==> config.mk <==
export PLATFORM = asap7
export DESIGN_NAME = field_line_clear
export DESIGN_NICKNAME = d
export VERILOG_FILES = /design/src/rtl/field_line_clear_pkg.sv /design/src/rtl/field_line_clear_row_shifter.sv /design/src/rtl/field_line_clear.sv
export SDC_FILE = /design/constraint.sdc
export NUM_CORES = 2
export LEC_CHECK = 0
export BUFFER_PORTS_ARGS = -buffer_cell BUFx2_ASAP7_75t_R
export CORE_UTILIZATION = 45
export CORNER = TC
export DETAILED_ROUTE_END_ITERATION = 8
export PLACE_DENSITY = 0.68
export SYNTH_ARGS = -nofsm -noshare
export SYNTH_HDL_FRONTEND = slang
export SYNTH_SLANG_ARGS = --single-unit
==> constraint.sdc <==
# times in ps, capacitances in fF
create_clock -name clk -period 806 [get_ports clk]
set_input_delay 80.6 -clock clk [delete_from_list [all_inputs] [get_ports clk]]
set_output_delay 80.6 -clock clk [all_outputs]
set_load 1 [all_outputs]
==> src/rtl/field_line_clear_pkg.sv <==
// Shared playfield geometry, scan FSM encoding and cell-index helper for the
// line-clear block and its row shifter.
package field_line_clear_pkg;

  localparam int FIELD_W = 20;
  localparam int FIELD_H = 20;
  localparam int FIELD_N = FIELD_W * FIELD_H;
  localparam int CNT_W   = $clog2(FIELD_H + 1);
  localparam int ROW_W   = $clog2(FIELD_H);

  typedef enum logic [1:0] {
    ST_IDLE  = 2'd0,
    ST_CHECK = 2'd1,
    ST_SHIFT = 2'd2,
    ST_DONE  = 2'd3
  } state_e;

  // Flat bit index of cell (x,y); row y occupies bits [y*FIELD_W +: FIELD_W].
  function automatic int cell_idx(input int y, input int x);
    return y * FIELD_W + x;
  endfunction

endpackage

==> src/rtl/field_line_clear_row_shifter.sv <==
// Combinational helper: reports whether row i_row is full and builds the field
// with rows 0..i_row moved down by one (row 0 cleared).
module field_line_clear_row_shifter
  import field_line_clear_pkg::*;
(
  input  logic [FIELD_N-1:0] i_work,
  input  logic [ROW_W-1:0]   i_row,
  output logic               o_row_full,
  output logic [FIELD_N-1:0] o_shifted
);

  localparam int ROW_SEL_N = 1 << ROW_W;

  logic [FIELD_H-1:0]   w_row_full;
  logic [ROW_SEL_N-1:0] w_full_pad;

  for (genvar k = 0; k < FIELD_H; k++) begin : g_row
    assign w_row_full[k] = &i_work[cell_idx(k, 0) +: FIELD_W];

    // Row 0 is always at or above the pointer, so it always becomes empty.
    if (k == 0) begin : g_top
      assign o_shifted[cell_idx(0, 0) +: FIELD_W] = {FIELD_W{1'b0}};
    end else begin : g_body
      assign o_shifted[cell_idx(k, 0) +: FIELD_W] =
        (ROW_W'(k) <= i_row) ? i_work[cell_idx(k - 1, 0) +: FIELD_W]
                             : i_work[cell_idx(k, 0) +: FIELD_W];
    end
  end

  // Pad to a power of two so an out-of-range pointer reads as "not full".
  assign w_full_pad = {{(ROW_SEL_N - FIELD_H){1'b0}}, w_row_full};
  assign o_row_full = w_full_pad[i_row];

endmodule

==> src/rtl/field_line_clear.sv <==
// Line-clear scanner: walks the locked playfield bottom-up one row per cycle,
// collapsing each full row, then reports the compacted field and clear count.
module field_line_clear
  import field_line_clear_pkg::*;
(
  input  logic               clk,
  input  logic               rst,
  input  logic               start,
  input  logic [FIELD_N-1:0] field_in,
  output logic               busy,
  output logic               done,
  output logic [FIELD_N-1:0] field_out,
  output logic [CNT_W-1:0]   lines_cleared
);

  state_e             r_state;
  logic [FIELD_N-1:0] r_work;
  logic [ROW_W-1:0]   r_row;
  logic [CNT_W-1:0]   r_cnt;
  logic               r_busy;
  logic               r_done;
  logic [FIELD_N-1:0] r_field_out;
  logic [CNT_W-1:0]   r_lines;

  logic               w_row_full;
  logic [FIELD_N-1:0] w_shifted;

  field_line_clear_row_shifter u_shifter (
    .i_work     (r_work),
    .i_row      (r_row),
    .o_row_full (w_row_full),
    .o_shifted  (w_shifted)
  );

  // Scan FSM; busy/done/results are registered alongside the state transitions.
  always_ff @(posedge clk) begin
    if (rst) begin
      r_state     <= ST_IDLE;
      r_work      <= {FIELD_N{1'b0}};
      r_row       <= {ROW_W{1'b0}};
      r_cnt       <= {CNT_W{1'b0}};
      r_busy      <= 1'b0;
      r_done      <= 1'b0;
      r_field_out <= {FIELD_N{1'b0}};
      r_lines     <= {CNT_W{1'b0}};
    end else begin
      r_done <= 1'b0;
      case (r_state)
        ST_IDLE: begin
          if (start) begin
            r_work  <= field_in;
            r_row   <= ROW_W'(FIELD_H - 1);
            r_cnt   <= {CNT_W{1'b0}};
            r_busy  <= 1'b1;
            r_state <= ST_CHECK;
          end else begin
            r_busy  <= 1'b0;
            r_state <= ST_IDLE;
          end
        end
        ST_CHECK: begin
          if (w_row_full) begin
            r_cnt   <= r_cnt + CNT_W'(1);
            r_state <= ST_SHIFT;
          end else if (r_row == {ROW_W{1'b0}}) begin
            r_done      <= 1'b1;
            r_field_out <= r_work;
            r_lines     <= r_cnt;
            r_state     <= ST_DONE;
          end else begin
            r_row   <= r_row - ROW_W'(1);
            r_state <= ST_CHECK;
          end
        end
        // Pointer stays put so the row that just dropped into it is re-tested.
        ST_SHIFT: begin
          r_work  <= w_shifted;
          r_state <= ST_CHECK;
        end
        ST_DONE: begin
          r_busy  <= 1'b0;
          r_state <= ST_IDLE;
        end
        default: begin
          r_busy  <= 1'b0;
          r_state <= ST_IDLE;
        end
      endcase
    end
  end

  assign busy          = r_busy;
  assign done          = r_done;
  assign field_out     = r_field_out;
  assign lines_cleared = r_lines;

endmodule

* After elaboration in Yosys (flattened, before gate mapping)
Index checks and enable logic that the tools add are counted.
** Storage, ports and cells
- Register bits :: 819
- Bits in latches :: 0
- Bits in writable memories :: 0
- Memory bits (read-only) :: 0
- Input port bits :: 403
- Output and inout port bits :: 407
- Logic and storage cells :: 163
- Memories :: 0
** Operators by class
- $add $sub $neg :: 2
- Multipliers :: 0
- Div/mod/pow operators :: 0
- Order comparisons :: 20
- Equal/unequal tests :: 26
- Shift-type cells :: 0
- Mux-type cells :: 37
- Bitwise gates (word level) :: 2
- Reductions and logical operators :: 49
** Operator list (count)
- $pmux 400 s2 :: 1
- $mux 400 :: 1
- $reduce_and 20->1 :: 20
- $mux 20 :: 19
- $reduce_and 3->1 :: 21
- $le 4x5->1 const A :: 8
- $ne 2x1->1 const B :: 20
- $mux 5 :: 5
- $le 3x5->1 const A :: 4
- $le 5x5->1 const A :: 4
- $pmux 5 s2 :: 2
- $le 2x5->1 const A :: 2
- $pmux 2 s4 :: 1
- $lt 5x6->1 const B :: 1
- $ne 2x2->1 const B :: 3
- $reduce_bool 2->1 :: 3
- $add 5x1->5 const B :: 1
- $bmux 1 s5 :: 1
- $le 1x5->1 const A :: 1
- $logic_not 5->1 :: 1
- $sub 5x1->5 const B :: 1
- $eq 2x2->1 const B :: 2
- $mux 1 :: 4
- $mux 2 :: 2
- 7 further kinds :: 8

* Longest topological paths before layout
- Depth in word-level cells :: 5
- Depth in mapped cells :: 12
- Mapped depth without buffers :: 8

* By module
From an unflattened synthesis, not the netlist that was laid out.
** Unflattened totals
- Cell total of the unflattened synthesis :: 5589
- Area, all modules :: 641.156 µm²
** Modules (own cells, without submodules)
- field_line_clear :: times used 1, cells an instance 4523, area each 546.735 µm², seq. area each 238.820 µm²
- field_line_clear_row_shifter :: times used 1, cells an instance 1066, area each 94.420 µm², seq. area each 0.000 µm²

* Worst setup path after synthesis
Ideal clock, no wire load.
- Kind :: register to register
- From :: reg r_work[248]
- To :: reg r_field_out[166], in the netlist field_out[166]
- Library setup time :: 20.1 ps
- Data arrival time :: 408.3 ps
- Required time :: 785.9 ps
- Path slack :: 377.6 ps
- Cell stages (with the launch flop) :: 12
- Path buffers :: 3
- Clock period less this slack :: 428.4 ps
- Cell sequence :: DFFHQNx1 > OR4x1 > OR5x1 > OA21x2 > OR4x1 > AO222x2 > OA211x2 > BUFx12f > BUFx12f > BUFx12f > NAND2x1 > OA211x2
** On the way
- Word-level cells in the longest chain between the ends :: 5
** Ends and longest elaborated chain
- start: declaration :: line field_line_clear.sv:17 : logic [FIELD_N-1:0] r_work;
- start signal: assignment :: line field_line_clear.sv:39 : r_work <= {FIELD_N{1'b0}};
- start signal: assignment :: line field_line_clear.sv:51 : r_work <= field_in;
- start signal: assignment :: line field_line_clear.sv:77 : r_work <= w_shifted;
- $reduce_and 20->1 :: line field_line_clear_row_shifter.sv:18 : assign w_row_full[k] = &i_work[cell_idx(k, 0) +: FIELD_W];
- $bmux 1 s5 :: line field_line_clear_row_shifter.sv:32 : assign o_row_full = w_full_pad[i_row];
- $mux 1 (implied by the code) :: line field_line_clear_row_shifter.sv:32
- $not 1->1 (no line)
- $reduce_and 3->1 (no line)
- end signal: assignment :: line field_line_clear.sv:44 : r_field_out <= {FIELD_N{1'b0}};
- end signal: assignment :: line field_line_clear.sv:67 : r_field_out <= r_work;
- end: declaration :: line field_line_clear.sv:22 : logic [FIELD_N-1:0] r_field_out;
No other way between the ends. The select of a mux whose other input is x is not followed.
A chain may end at the register's enable or synchronous reset.

* Worst setup path after layout
- From :: reg r_row[0]
- To :: reg r_field_out[173], in the netlist field_out[173]
** On the way
- Word-level cells in the longest chain between the ends :: 4
- Elaborated cells between the ends (all ways) :: 5
- Classes of those cells :: mux (2); bitwise (1); reduce/logical (2)
** Ends and longest elaborated chain
- start: declaration :: line field_line_clear.sv:18 : logic [ROW_W-1:0] r_row;
- start signal: assignment :: line field_line_clear.sv:40 : r_row <= {ROW_W{1'b0}};
- start signal: assignment :: line field_line_clear.sv:52 : r_row <= ROW_W'(FIELD_H - 1);
- start signal: assignment :: line field_line_clear.sv:71 : r_row <= r_row - ROW_W'(1);
- $bmux 1 s5 :: line field_line_clear_row_shifter.sv:32
- $mux 1 (implied by the code) :: line field_line_clear_row_shifter.sv:32
- $not 1->1 (no line)
- $reduce_and 3->1 (no line) *
Every way passes the cells marked *; elsewhere a longest branch is shown, timed or not. The select of a mux whose other input is x is not followed.

==> reports/qor.txt <==
CP Capture Type - flip-flop
Max-Cap Viols - 0
most frequent cells in the layout - DFFHQNx1 (819), BUFx2 (814), NAND2x1 (797)
first-pass GRT wire length - 22.97 mm
most common cell after layout, fill and taps aside - DFFHQNx1
CP Class - flip-flop to flip-flop
M2 WL - 6.066 mm
Clock Latency Late Sink - 107 ps
Synth area leader - DFFHQNx1
area of the core - 1221 um^2
Final nets - 4878
warnings from Yosys - 1
status - finished, violations left
Starting Density - 0.4540
die width - 37.09 um
WL M3 - 7.641 mm
Critical Path RT - 895 ps
register area - 238.8 um^2
Critical Path Slowest Stage Cell - DFFHQNx1
worst hold path class - input port to flip-flop
CP cell instances - INVx1 > AND2x2 > OA21x2 > OR4x1 > AO222x2 > OA211x2 > BUFx10 > OA211x2
CP max FO - 118
die area - 1376 um^2
Global Route Usage Sum - 0.1351
Clock Path Buffers - 3
global route overflow - 0
register area share after synthesis - 0.4310
via count - 40647
# rows - 129
post_cts resized - 0
Clk pin slew, worst setup/hold paths - 18 ps
ANT cells - 0
hold_buf cts - 0
final hold vios - 0
Slew HR - -0.3114
Syn Inst Count - 3943
fillcell total - 6110
CP Launch Type - flip-flop
FF-to-FF path depth - 8
vias in the first global route - 35359
wire length per cell - 3.368 um
DRT iter0 DRCs - 1369
top post-synthesis cells by area - DFFHQNx1 (43%), OA211x2 (17%), NAND2x1 (13%), AOI211x1 (11%), BUFx2 (3.5%)
Sink Count - 819
share of cells above drive strength 1 - 0.3985
Worst path most repeated cell - OA211x2
pin count of the biggest net entering global routing - 256
fin area - 614.3 um^2
top-area cell type share of the netlist area - 0.4310
synth-to-layout area growth - 10.85%
DIE HEIGHT - 37.09 um
RSZ-0062 raised after global routing - false
Final Max Slew Viols - 114
P_leak - 538.5 nW
asr flop ratio synth - 0
final cell count without fillers - 4832
H-tree depth - 2
total power per unit cell area - 6455 nW/um^2
worst setup path startpoint - r_row[0]$_SDFFE_PP0P_
placed cell areas - 591.4 um^2
final period utilization - 0.8383
Placed Instances - 4746
fmax - 1.480 GHz
area occupied by multi-input gates - 260.6 um^2
M4 routed wirelength - 1.930 mm
Worst-Margin Slew - 419.7 ps
worst vdd ir - 2.415 mV
clock skew - 12.95 ps
Min-Delay Path Depth - 2
gp weighted congestion - 0.5904
CTS tree - done
Crit path largest cell delay - 96 ps
synthesis-stage register bit count - 819
CTS root buf - BUFx8
failing checks - slew limit
mapped cell area - 554.1 um^2
Post-CTS Setup Inserts - 0
total negative slack - 0 ps
DR pass1 iterations - 4
Post-Syn Area per Cell - 0.1405 um^2
WP data arrival - 765 ps
syn_nets - 4346
Tmin final - 675.7 ps
WL final - 16.28 mm
CTS buffer count - 46
Boundary Pins - 810
Detailed Place HPWL - 11.87 mm
DRC violations left - 0
endpoints failing setup - 0
Buffers on Ports - 809
Hold Crit Start - rst
routed vias/inst - 8.412
Final ANT Viol Nets - 0
Main synth FF type - DFFHQNx1
RR Startpoint - r_row[0]$_SDFFE_PP0P_
post-synth cell types - 31
## flip-flops by register name (all words and copies together) (netlist names)
register,count
r_cnt,5
r_work,400
lines_cleared,5
busy,1
r_row,5
r_state,2
field_out,400
done,1
## power breakdown
group	internal [W]	total (W)	switching [W]	leakage, nW
Combinational	0.000518	0.00114	0.000625	324
Sequential	0.00163	0.00187	0.000238	183
Clock	0.000514	0.000956	0.000442	31.5
Total	0.00266	0.00397	0.00131	539
## Yosys cell counts (6+ instances only)
master / number
AND2x2: 34
AND3x1: 11
AO21x1: 55
AO32x1: 21
AOI211x1: 341
AOI21x1: 8
BUFx12f: 44
BUFx2: 269
BUFx3: 40
DFFHQNx1: 819
INVx1: 446
NAND2x1: 798
NOR2x1: 45
OA211x2: 791
OA21x2: 33
OAI21x1: 19
OR2x2: 6
OR3x1: 32
OR4x1: 88
OR5x1: 21
## cells by family after synthesis
group / Yosys count / synth area share
AOI/OAI and AO/OA: 1275 / 0.3011
and+or+nand+nor: 1044 / 0.1688
DFF: 819 / 0.4310
buffers and inverters: 804 / 0.09880
xor gates and xnor gates: 1 / 0.0002894
## path summary, 6_finish.rpt
kind                                                    end  slack (ps)
worst max-delay path            field_out[173]$_SDFFE_PP0P_         130
worst min register to register     r_work[397]$_SDFFE_PP0P_          64
worst min-delay path                r_work[93]$_SDFFE_PP0P_          15
worst max register to register  field_out[173]$_SDFFE_PP0P_         130
## layout make-up
cell class	instances	share of cell area
timing repair buffer	842	0.1054
tap	323	0.01533
clock inverter	9	0.002587
multi-input combinational	2320	0.4243
sequential	819	0.3888
inverter	446	0.03183
clock buffer	73	0.03176
## stage by stage
stage	setup slack [ps]	util	hold slack (ps)	power, W
after floorplan	377.6	-	60.80	0.002775
final	130.3	0.5032	15.36	0.003965
after detailed placement	192.5	0.4845	63.48	0.003033
after CTS	189.3	0.5018	7.030	0.003958
after global routing	117.0	0.5032	7.301	0.004068
after global placement	191.3	0.4845	63.09	0.003029
## critical path: cells and delay by family (launching register included)
family,cells,cell delay (ps)
and+or+nand+nor,2,103
DFF,1,96
buffers and inverters,2,110
AOI/OAI and AO/OA,4,248
## layer usage
| layer | vias to the layer above | global-route usage |
|---|---|---|
| M1 | 14884 | - |
| M2 | 22338 | 0.3137 |
| M3 | 2889 | 0.2628 |
| M4 | 534 | 0.05319 |
| M5 | 2 | 0.03261 |
| M6 | 0 | 0 |
| M7 | - | 0 |
(Power assumes the default switching activity.)
